## config.mk

```make
export PLATFORM = ihp-sg13g2
export DESIGN_NAME = uart_echo_engine
export DESIGN_NICKNAME = d
export VERILOG_FILES = /design/src/rtl/uart_echo_engine.sv
export SDC_FILE = /design/constraint.sdc
export NUM_CORES = 1
export LEC_CHECK = 0
export ABC_AREA = 1
export BUFFER_PORTS_ARGS = -buffer_cell sg13g2_buf_4
export CAP_MARGIN = 20
export CORE_ASPECT_RATIO = 0.7
export CORE_MARGIN = 20
export CORE_UTILIZATION = 25
export DETAILED_ROUTE_END_ITERATION = 8
export PLACE_DENSITY = 0.49
export SLEW_MARGIN = 30
export SYNTH_ARGS = -nofsm -noshare
export SYNTH_HDL_FRONTEND = slang
export SYNTH_SLANG_ARGS = --single-unit
```

## constraint.sdc

```tcl
create_clock -name sysclk -period 2.15 [get_ports sysclk]
set_clock_uncertainty 0.2 [all_clocks]
set_input_delay 0.43 -clock sysclk [delete_from_list [all_inputs] [get_ports sysclk]]
set_output_delay 0.43 -clock sysclk [all_outputs]
set_load 0.01 [all_outputs]
```

## src/rtl/uart_echo_engine.sv

```systemverilog
// Byte echo between UART RX and TX byte interfaces.
// FIFO-buffered, raw or line-at-a-time release.
module uart_echo_engine #(
  parameter int          DATA_BITS = 8,
  parameter int          DEPTH     = 16,
  parameter int unsigned TERM_CHAR = 32'h0D,
  parameter int          CNT_WIDTH = 16,
  localparam int         LVL_W     = $clog2(DEPTH + 1),
  localparam int         PTR_W     = $clog2(DEPTH)
) (
  input  logic                 sysclk,
  input  logic                 rst_in,
  input  logic                 mode_in,
  input  logic                 rx_valid_in,
  input  logic [DATA_BITS-1:0] rx_data_in,
  output logic                 tx_start_out,
  output logic [DATA_BITS-1:0] tx_data_out,
  input  logic                 tx_done_in,
  output logic [LVL_W-1:0]     level_out,
  output logic                 full_out,
  output logic                 empty_out,
  output logic [LVL_W-1:0]     lines_pending_out,
  output logic [CNT_WIDTH-1:0] overflow_cnt_out,
  output logic                 busy_out
);

  localparam logic [1:0] S_IDLE  = 2'd0;
  localparam logic [1:0] S_START = 2'd1;
  localparam logic [1:0] S_WAIT  = 2'd2;

  localparam logic [DATA_BITS-1:0] TERM =
    DATA_BITS'(TERM_CHAR);
  localparam logic [LVL_W-1:0] LVL_FULL =
    LVL_W'(DEPTH);
  localparam logic [PTR_W-1:0] PTR_MAX =
    PTR_W'(DEPTH - 1);

  logic [DATA_BITS-1:0] mem_q [DEPTH];

  logic [PTR_W-1:0]     wr_ptr_q, wr_ptr_d;
  logic [PTR_W-1:0]     rd_ptr_q, rd_ptr_d;
  logic [LVL_W-1:0]     level_q, level_d;
  logic [LVL_W-1:0]     lines_q, lines_d;
  logic [CNT_WIDTH-1:0] ovf_q, ovf_d;
  logic                 flush_q, flush_d;
  logic [1:0]           state_q, state_d;
  logic [DATA_BITS-1:0] tx_data_q, tx_data_d;

  logic                 full;
  logic                 empty;
  logic                 wr_en;
  logic                 drop;
  logic                 eligible;
  logic                 pop;
  logic                 acc_term;
  logic                 pop_term;
  logic [DATA_BITS-1:0] head;

  assign full  = (level_q == LVL_FULL);
  assign empty = (level_q == '0);
  assign head  = mem_q[rd_ptr_q];

  // A pop in the same cycle never makes room
  // for the incoming byte: full is registered.
  assign wr_en = rx_valid_in && !full;
  assign drop  = rx_valid_in && full;

  // Line mode waits for a whole line unless the
  // FIFO filled up without one (forced flush).
  assign eligible = !empty &&
    (!mode_in || (lines_q != '0) || flush_q);
  assign pop = (state_q == S_IDLE) && eligible;

  assign acc_term = wr_en && (rx_data_in == TERM);
  assign pop_term = pop && (head == TERM);

  // Storage array; contents need no reset since
  // the pointers and level define validity.
  always_ff @(posedge sysclk) begin
    if (wr_en) begin
      mem_q[wr_ptr_q] <= rx_data_in;
    end
  end

  // FIFO pointers, occupancy and counters.
  always_comb begin
    wr_ptr_d = wr_ptr_q;
    rd_ptr_d = rd_ptr_q;
    level_d  = level_q;
    lines_d  = lines_q;
    ovf_d    = ovf_q;
    flush_d  = flush_q;

    if (wr_en) begin
      wr_ptr_d = (wr_ptr_q == PTR_MAX) ?
        '0 : wr_ptr_q + 1'b1;
    end
    if (pop) begin
      rd_ptr_d = (rd_ptr_q == PTR_MAX) ?
        '0 : rd_ptr_q + 1'b1;
    end

    case ({wr_en, pop})
      2'b10:   level_d = level_q + 1'b1;
      2'b01:   level_d = level_q - 1'b1;
      default: level_d = level_q;
    endcase

    case ({acc_term, pop_term})
      2'b10:   lines_d = lines_q + 1'b1;
      2'b01:   lines_d = lines_q - 1'b1;
      default: lines_d = lines_q;
    endcase

    if (drop && (ovf_q != '1)) begin
      ovf_d = ovf_q + 1'b1;
    end

    // Flush drains an over-long line and ends
    // once everything stored has been sent.
    if (level_d == '0) begin
      flush_d = 1'b0;
    end else if (mode_in && full &&
                 (lines_q == '0)) begin
      flush_d = 1'b1;
    end
  end

  // Transmit sequencing: pop, start, wait done.
  always_comb begin
    state_d   = state_q;
    tx_data_d = tx_data_q;
    case (state_q)
      S_IDLE: begin
        if (pop) begin
          tx_data_d = head;
          state_d   = S_START;
        end
      end
      S_START: begin
        state_d = S_WAIT;
      end
      S_WAIT: begin
        if (tx_done_in) begin
          state_d = S_IDLE;
        end
      end
      default: begin
        state_d = S_IDLE;
      end
    endcase
  end

  // State registers with asynchronous reset.
  always_ff @(posedge sysclk or posedge rst_in) begin
    if (rst_in) begin
      wr_ptr_q  <= '0;
      rd_ptr_q  <= '0;
      level_q   <= '0;
      lines_q   <= '0;
      ovf_q     <= '0;
      flush_q   <= 1'b0;
      state_q   <= S_IDLE;
      tx_data_q <= '0;
    end else begin
      wr_ptr_q  <= wr_ptr_d;
      rd_ptr_q  <= rd_ptr_d;
      level_q   <= level_d;
      lines_q   <= lines_d;
      ovf_q     <= ovf_d;
      flush_q   <= flush_d;
      state_q   <= state_d;
      tx_data_q <= tx_data_d;
    end
  end

  assign tx_start_out      = (state_q == S_START);
  assign tx_data_out       = tx_data_q;
  assign level_out         = level_q;
  assign full_out          = full;
  assign empty_out         = empty;
  assign lines_pending_out = lines_q;
  assign overflow_cnt_out  = ovf_q;
  assign busy_out          = (state_q != S_IDLE);

endmodule
```

After elaboration in Yosys (flattened, before gate mapping)
Memories as Yosys holds them, arrays and structs flattened.
Index checks and enable logic that the tools add are counted.
{"block": "word_totals", "out_inout_bits": 38, "memories": 1, "in_bits": 13, "regBits": 45, "mem_bits_rw": 128}
{"memory": "mem_q", "depth": 16, "word_bits": 8, "read_ports": 1, "rd_ports_with_merged_regs": 0, "write_ports": 1, "line_no": "38", "text": "logic [DATA_BITS-1:0] mem_q [DEPTH];"}
{"block": "op_classes", "add_sub_neg": 7, "muxes": 11, "n_eq_ne": 14, "n_reduce_logical": 24}
{"cell": "one-hot mux 5 bit (2 select lines)", "count": 2}
{"cell": "adder 16 x 1 -> 16 bit (second input constant)", "count": 1}
{"cell": "equality test 8 x 4 -> 1 bit (second input constant)", "count": 2}
{"cell": "!= test 16 bit (second input constant)", "count": 1}
{"cell": "logical NOT 5 bit", "count": 3}
{"cell": "adder 5 x 1 -> 5 bit (second input constant)", "count": 2}
{"cell": "subtractor 5 x 1 -> 5 bit (second input constant)", "count": 2}
{"cell": "logical AND 1 bit", "count": 9}
{"cell": "adder 4 x 1 -> 4 bit (second input constant)", "count": 2}
{"cell": "equality test 4 bit (second input constant)", "count": 2}
{"cell": "two-way mux 4 bit", "count": 2}
{"cell": "equality test 2 x 1 -> 1 bit (second input constant)", "count": 3}
{"cell": "equality test 2 bit (second input constant)", "count": 3}
{"cell": "one-hot mux 2 bit (3 select lines)", "count": 1}
{"cell": "nonzero test 2 bit", "count": 3}
{"cell": "equality test 5 bit (second input constant)", "count": 1}
{"cell": "nonzero test 5 bit", "count": 1}
{"cell": "two-way mux 1 bit", "count": 4}
{"cell": "two-way mux 2 bit", "count": 2}
{"cell": "!= test 2 bit (second input constant)", "count": 2}
{"cell": "AND reduction 2 bit", "count": 2}
{"cell": "logical NOT 1 bit", "count": 3}
{"cell": "logical NOT 2 bit", "count": 1}
{"cell": "logical OR 1 bit", "count": 2}

Depth between registers and ports, before layout
Gate-level depths: netlist of run 1.
{"block": "depth", "word_depth": 9, "mapped_depth": 21}

Least setup slack after synthesis of run 1
Ideal clock, no wire load.
{"block": "synth_path", "path_type": "input -> register", "startpoint": "input port mode_in", "endpoint": "register flush_q", "stages": 16, "setup_slack_ns": 0.317, "arrival_time_ns": 1.510, "setup_time_ns": 0.123, "path_buffers": 1, "path_cell_list": "inv_1 -> nor4_1 -> nand3_1 -> nor2_1 -> nor2_1 -> buf_4 -> nand2_2 -> xnor2_1 -> nor2_2 -> a21oi_2 -> xnor2_1 -> nand2_1 -> nand2_1 -> nand2_1 -> nor2_1 -> a21oi_1"}
{"block": "synth_via", "elab_chain_len": 9, "word_cells_on_any_way": 13, "classes_between": "2 x eq/ne; 2 x mux; 9 x reduce/logical"}
{"item": "start, declared", "line_no": "13", "text": "input logic mode_in,"}
{"item": "logical NOT 1 bit", "line_no": "71", "text": "(!mode_in || (lines_q != '0) || flush_q);"}
{"item": "logical OR 1 bit (2 in a row)", "line_no": "71"}
{"item": "logical AND 1 bit", "line_no": "70", "text": "assign eligible = !empty &&"}
{"item": "logical AND 1 bit", "line_no": "72", "text": "assign pop = (state_q == S_IDLE) && eligible;"}
{"item": "equality test 2 x 1 -> 1 bit or equality test 2 bit (tied branches)", "line_no": "103", "text": "case ({wr_en, pop})"}
{"item": "one-hot mux 5 bit (2 select lines)", "line_no": "103"}
{"item": "logical NOT 5 bit", "line_no": "121", "text": "if (level_d == '0) begin"}
{"item": "two-way mux 1 bit or nonzero test 2 bit (tied branches)"}
{"item": "end signal, assigned", "line_no": "171", "text": "flush_q <= flush_d;"}
{"item": "end, declared", "line_no": "45", "text": "logic flush_q, flush_d;"}
Several ways; a longest one is shown, not always the timed one.
A chain may end at the register's enable or synchronous reset.

Final worst setup path of run 1
{"block": "layout_path", "startpoint": "register ovf_q[1], in the netlist overflow_cnt_out[1]", "endpoint": "register ovf_q[5], in the netlist overflow_cnt_out[5]"}
{"block": "layout_via", "elab_chain_len": 2, "word_cells_on_any_way": 3, "classes_between": "1 x add/sub; 1 x eq/ne; 1 x reduce/logical"}
{"item": "start, declared", "line_no": "44", "text": "logic [CNT_WIDTH-1:0] ovf_q, ovf_d;"}
{"item": "start signal, assigned", "line_no": "170", "text": "ovf_q <= ovf_d;"}
{"item": "branches (longest 2 deep; another with adder 16 x 1 -> 16 bit)"}
Parallel ways; which one is timed is not known.

==> summary.txt, run 1 <==
run status: complete, but fails checks
failing checks: max-fanout violations
Pwr per Cell Area: 751.9 mW/mm^2
Num CTS Buffers: 49
RePlAce Congestion: 0.4589
DRT Wirelength: 34890 um
count leader, synth: nand2_1
standard-cell row count: 54
total gr overflow: 0
critical path type: flop to flop
critical path endpoint category: flop
P_leak: 2.666 uW
HPWL after DPL: 27750 um
die width: 338.4 um
period utilization: 0.9343
fin util: 0.3301
maximum vdd drop: 27.24 mV
WL Metal4: 477 um
initial antenna violation count: 0
register area: 0.008479 sq mm
cell family with most CP delay: simple AND/OR/NAND/NOR gates
number of fill cells: 4015
Mapped Avg Cell Area: 15.55 sq um
GRT Metal4 Usage: 0
Die Y: 248.9 um
via count: 7173
GR Util Metal2: 0.1190
drt initial violations: 309
PortBufs: 50
HP Start: mem_q[5][7]$_DFFE_PP_
worst slack at placement: 0.02490 ns
Final Power: 15100 uW
Hold Crit Class: flop to flop
Least-Margin Pin Slew: 0.2959 ns
busiest metal layer after global routing: Metal2
Syn Std Cell Area: 0.01559 sq mm
# hold bufs at CTS: 0
die area: 0.08424 sq mm
first-pass GRT wire length: 53450 um
Final #Nets: 1314
setup violators final: 0
vias in the first global route: 7703
Buf/Inv on CP: 2
Most used DFF post-synth: dfrbpq_1
DR WL/cell: 26.60 um
crit path cell chain: nand3_1 > nor4_2 > nand2_2 > nor4_2 > nand4_1 > nor2b_2 > nand2_2 > a21oi_2 > buf_8 > inv_2 > nand2b_2 > nor3_1 > xnor2_1
FMAX: 0.4978 GHz
hold slack: 0.08211 ns
RSZ-0062 raised after global routing: yes
post-synthesis cell count: 1002
max-fanout violation count: 1
Initial Util: 0.2562
latest clock arrival within the worst-skew pair: 0.29 ns
Antenna Cells: 0
Metal3 wire length: 17960 um
Netlist cell types: 35
core area: 0.06084 sq mm
fin area: 0.02009 sq mm
Slew Limit Headroom: 0.8820
Synth warnings: 1
Metal2 WL: 16450 um
Crit Path Max Fanout: 6
H-tree levels: 5
Ports: 51
ranking of synthesized cells by area: dfrbpq_1 (54%), nand2_1 (12%), o21ai_1 (8.0%), nand3_1 (4.3%), nand2b_1 (2.7%)
Post-synth top cells: nand2_1 (255), dfrbpq_1 (173), o21ai_1 (138), nand3_1 (74), inv_1 (66)
Tapcells: 0
Yosys reg bits: 173
Slew Limit Fails: 0
Max stage delay cell, worst path: nor4_2
first drt pass iteration count: 4
Synth top area share: 0.5438
Worst Path Arrival: 1.98 ns
CTS tree: built
register area share after synthesis: 0.5438
ANT nets after route: 0
Critical path origin: overflow_cnt_out[1]$_DFFE_PP0P_
Worst Path Required: 2.12 ns
mean number of vias per cell: 5.467
clock buffer depth: 3
share of layout cells above drive strength 1: 0.1380
clock sinks: 173
Max Cap Viol: 0
CTS clock-pin slew for the worst setup and hold paths: 0.02 ns
Clock Tree Root: buf_16
final setup margin: 0.1413 ns
cell taking the most area after synthesis: dfrbpq_1
FF-to-FF Start: overflow_cnt_out[1]$_DFFE_PP0P_
GRT Util Overall: 0.05547
Fin. Hold Viols: 0
Cell Area, Placed: 0.01770 sq mm
CP max stage delay: 0.24 ns
# DRC: 0
min Tclk post-route: 2.009 ns
largest net degree at the start of global routing: 17
Metal3 usage: 0.1040
layout overhead on the synthesized area: 28.87%
Multi-input gate area: 0.006096 sq mm
Critical Path Start Type: flop
power breakdown:
group,switching (uW),total [uW],internal [uW]
Clock,1260,4580,3320
Sequential,563,6730,6160
Combinational,2170,3790,1620
state kept, by name (all words and copies together), names as in the netlist:
| signal | flops |
|---|---|
| tx_data_out | 8 |
| mem_q | 128 |
| flush_q | 1 |
| overflow_cnt_out | 16 |
| level_out | 5 |
| state_q | 2 |
| rd_ptr_q | 4 |
| lines_pending_out | 5 |
| wr_ptr_q | 4 |
through the flow:
step | setup TNS (ns) | cells
after floorplan | 0 | 1129
after global placement | 0 | 1247
after detailed placement | 0 | 1247
after CTS | 0 | 1309
after global routing | -0.01836 | 1312
final | 0 | 1312
cells in the final DEF, fill, tap and decap left out, types with 17 or more instances in the layout:
| master | instances |
|---|---|
| tiehi | 128 |
| nor2_1 | 51 |
| nor2b_1 | 21 |
| nand3_1 | 74 |
| o21ai_1 | 138 |
| nand2_1 | 252 |
| a21oi_1 | 36 |
| buf_4 | 59 |
| buf_16 | 49 |
| inv_1 | 79 |
| buf_2 | 17 |
| buf_1 | 89 |
| xnor2_1 | 18 |
| nand2b_1 | 47 |
| dfrbpq_1 | 171 |
worst min-delay path: cells and delay by family (launching register included):
kind / cells / cell delay [ns]
DFF: 1 / 0.17
and+or+nand+nor: 1 / 0.04
AOI/OAI and AO/OA: 1 / 0.04
worst paths after layout:
check / depth (start not counted) / slack [ns] / end
worst max-delay path: 13 / 0.14 / overflow_cnt_out[5]$_DFFE_PP0P_
worst min-delay path: 2 / 0.08 / mem_q[5][7]$_DFFE_PP_
worst max register to register: 13 / 0.14 / overflow_cnt_out[5]$_DFFE_PP0P_
worst min register to register: 2 / 0.08 / mem_q[5][7]$_DFFE_PP_
max in group asynchronous: 4 / 1.08 / level_out[2]$_DFF_PP0_
min in group asynchronous: 2 / 0.30 / lines_pending_out[2]$_DFFE_PP0P_
layer usage:
metal / up-vias / part of all wire
Metal5: - / 0
Metal1: 3850 / -
Metal3: 82 / 0.51
Metal2: 3241 / 0.47
Metal4: 0 / 0.014
timing repair:
action	CTS	global route
endpoints found under the setup margin	0	15
setup buffers	0	3
resized for setup	0	14
cell families (layout without fill, tap and decap cells):
kind of cell / Yosys count / after routing / share of synthesized area
and+or+nand+nor: 499 / 499 / 0.2610
AOI/OAI and AO/OA: 180 / 180 / 0.1064
DFF: 173 / 173 / 0.5438
buffers and inverters: 126 / 309 / 0.06624
xor gates and xnor gates: 20 / 20 / 0.01863
muxes: 3 / 3 / 0.003492
other: 1 / 128 / 0.0004657
final cells by class:
type	instances	area share
clock inverters	13	0.003523
flip-flops and latches	173	0.4221
clock buffers	49	0.1107
multi-input cells	702	0.3035
tie cells	128	0.04625
repair buffers	173	0.09187
inverters	74	0.02204
Note: power is estimated with default switching activity, not from simulation.
==> run 2, diff against run 1 <==
--- a/config.mk
+++ b/config.mk
@@ -12,6 +12,7 @@
 export CORE_MARGIN = 20
 export CORE_UTILIZATION = 25
 export DETAILED_ROUTE_END_ITERATION = 8
+export GPL_TIMING_DRIVEN = 0
 export PLACE_DENSITY = 0.49
 export SLEW_MARGIN = 30
 export SYNTH_ARGS = -nofsm -noshare
==> run 2 against run 1 <==
Net effect:
- the run ends with max-fanout violations, negative setup slack unresolved
- maximum frequency shrank 9.9%
- critical path type unchanged
- largest cell class unchanged
- design area grew 4.0%
- sequential power shrank 2%
- non-clock buffer count grew 29
- setup slack lost 0.22 ns
- highest routed layer is now Metal5
- sequential share of layout area shrank 1.6 points
- core utilization grew 1.3 points
==> summary.txt, run 2 (synthesized netlist as in run 1, its figures left out) <==
run status: complete, but fails checks
failing checks: max-fanout violations, negative setup slack
Initial Util: 0.2562
critical path type: flop to flop
HPWL after DPL: 32650 um
via count: 7371
Top reg by flops: mem_q
Ports: 51
share of layout cells above drive strength 1: 0.1790
Hold Crit Class: flop to flop
fin area: 0.02089 sq mm
Flop pwr share: 0.408
DR WL/cell: 31.53 um
Die Y: 248.9 um
clock sinks: 173
standard-cell row count: 54
first-pass GRT wire length: 60380 um
period utilization: 1.037
Pwr per Cell Area: 776.1 mW/mm^2
Final Non-Filler Cells: 1341
most frequent cells in the layout: nand2_1 (229), dfrbpq_1 (167), o21ai_1 (138)
min Tclk post-route: 2.229 ns
Slew Limit Headroom: 0.8574
Metal3 usage: 0.1304
busiest metal layer after global routing: Metal2
CTS clock-pin slew for the worst setup and hold paths: 0.02 ns
Num CTS Buffers: 49
max-fanout violation count: 1
maximum vdd drop: 17.72 mV
P_leak: 2.632 uW
CTS tree: built
largest net degree at the start of global routing: 17
setup violators final: 4
mean number of vias per cell: 5.497
Worst Path Arrival: 2.20 ns
Clk network pwr share: 0.284
Comb pwr share: 0.308
Least-Margin Pin Slew: 0.3574 ns
CP max stage delay: 0.18 ns
worst slack at placement: -0.8066 ns
PortBufs: 50
Buf/Inv on CP: 8
clock buffer depth: 3
Final #Nets: 1343
GRT Util Overall: 0.06598
vias in the first global route: 7746
critical path endpoint category: flop
Crit Path Max Fanout: 8
FMAX: 0.4487 GHz
commonest non-fill, non-tap cell in the layout: nand2_1
Worst Path Required: 2.12 ns
Slew Limit Fails: 0
Inst Count DP: 1234
RePlAce Congestion: 0.4737
initial antenna violation count: 0
Max stage delay cell, worst path: dfrbpq_1
DRT Wirelength: 42280 um
crit path cell chain: buf_8 > buf_16 > inv_8 > buf_16 > buf_16 > buf_16 > buf_4 > nand2b_1 > nand3_1 > nand2_1 > nand2_1 > nand2_1 > nand2_2 > buf_1 > and2_1 > and3_1 > nand2_2 > nor2_2 > nand2_1 > nand2_1 > nor2_2 > nand3b_1 > o21ai_1
Critical Path Start Type: flop
total gr overflow: 0
P_int: 11660 uW
Cell Area, Placed: 0.01763 sq mm
Clock Tree Root: buf_16
Max Cap Viol: 0
GRT Metal4 Usage: 0.0005615
layout overhead on the synthesized area: 34.05%
Sw Share: 0.2808
RSZ-0062 raised after global routing: yes
# DRC: 0
Antenna Cells: 0
ANT nets after route: 0
die area: 0.08424 sq mm
# hold bufs at CTS: 0
die width: 338.4 um
Largest register FFs: 128
H-tree levels: 5
fin util: 0.3434
number of fill cells: 3987
cell family with most CP delay: simple AND/OR/NAND/NOR gates
Switching Power: 4552 uW
Tapcells: 0
final setup margin: -0.07851 ns
first drt pass iteration count: 4
GR Util Metal2: 0.1318
drt initial violations: 339
cell mode on critical path: nand2_1
core area: 0.06084 sq mm
latest clock arrival within the worst-skew pair: 0.30 ns
Fin. Hold Viols: 0
## run 2: cell count changes in the layout (fill, tap and decap cells not counted), moves of 4 or more
cell	previous run	this run
dfrbpq_2	2	6
nor3_1	9	4
nand2_1	252	229
nor2_2	14	18
buf_8	8	15
dfrbpq_1	171	167
buf_2	17	21
buf_1	89	100
nor3_2	1	6
nor2_1	51	47
nand2_2	14	37
buf_16	49	57
## run 2: metrics by stage
stage / total power, uW / hold slack (ns) / TNS [ns]
final: 16210 / 0.08267 / -0.1810
after floorplan: 9118 / 0.06568 / 0
after CTS: 16080 / 0.08570 / -0.1944
after detailed placement: 10800 / 0.07881 / -22.57
after global routing: 16970 / 0.09982 / -0.9938
after global placement: 10610 / 0.07518 / -0.7185
## run 2: timing repair
| action | CTS | global route |
|---|---|---|
| pin swaps | 24 | 33 |
| gates resized for setup | 76 | 29 |
| setup buffers | 34 | 20 |
| endpoints found under the setup margin | 119 | 101 |
## run 2: layout make-up
class                   instances  area [sq um]  area share
multi-input cells             702          6258      0.2995
tie cells                     128         929.0     0.04446
inverters                      74         451.8     0.02162
clock inverters                13         70.76    0.003387
repair buffers                150          1842     0.08815
clock buffers                  49          2223      0.1064
plain buffers                  52         633.2     0.03031
flip-flops and latches        173          8486      0.4062
## run 2: final timing paths
path | from | to | slack (ns) | depth (start not counted)
hold / removal | mem_q[12][3]$_DFFE_PP_ | mem_q[12][3]$_DFFE_PP_ | 0.08 | 2
min in group asynchronous | rst_in | overflow_cnt_out[4]$_DFFE_PP0P_ | 0.39 | 3
hold reg to reg | mem_q[12][3]$_DFFE_PP_ | mem_q[12][3]$_DFFE_PP_ | 0.08 | 2
setup reg to reg | rd_ptr_q[0]$_DFFE_PP0P_ | lines_pending_out[2]$_DFFE_PP0P_ | -0.08 | 23
max in group asynchronous | rst_in | overflow_cnt_out[10]$_DFFE_PP0P_ | 0.82 | 5
setup / recovery | rd_ptr_q[0]$_DFFE_PP0P_ | lines_pending_out[2]$_DFFE_PP0P_ | -0.08 | 23
## run 2: tightest hold or removal path, delay by kind of cell (launching register included)
| kind | cells | cell delay, ns |
|---|---|---|
| flops | 1 | 0.17 |
| simple gates | 1 | 0.04 |
| compound gates | 1 | 0.04 |
## run 2: power by group through the flow
| stage | logic (uW) | clock network [uW] | registers, uW |
|---|---|---|---|
| floorplan | 2600 | 0 | 6520 |
| global placement | 3980 | 0 | 6620 |
| detailed placement | 4160 | 0 | 6640 |
| CTS | 4830 | 4630 | 6620 |
| global route | 5470 | 4790 | 6710 |
| finish | 4990 | 4600 | 6620 |
## run 2: per-layer routing
layer | routed length (um) | share of wire
Metal2 | 18690 | 0.44
Metal3 | 22820 | 0.54
Metal4 | 660 | 0.016
Metal5 | 115 | 0.0027
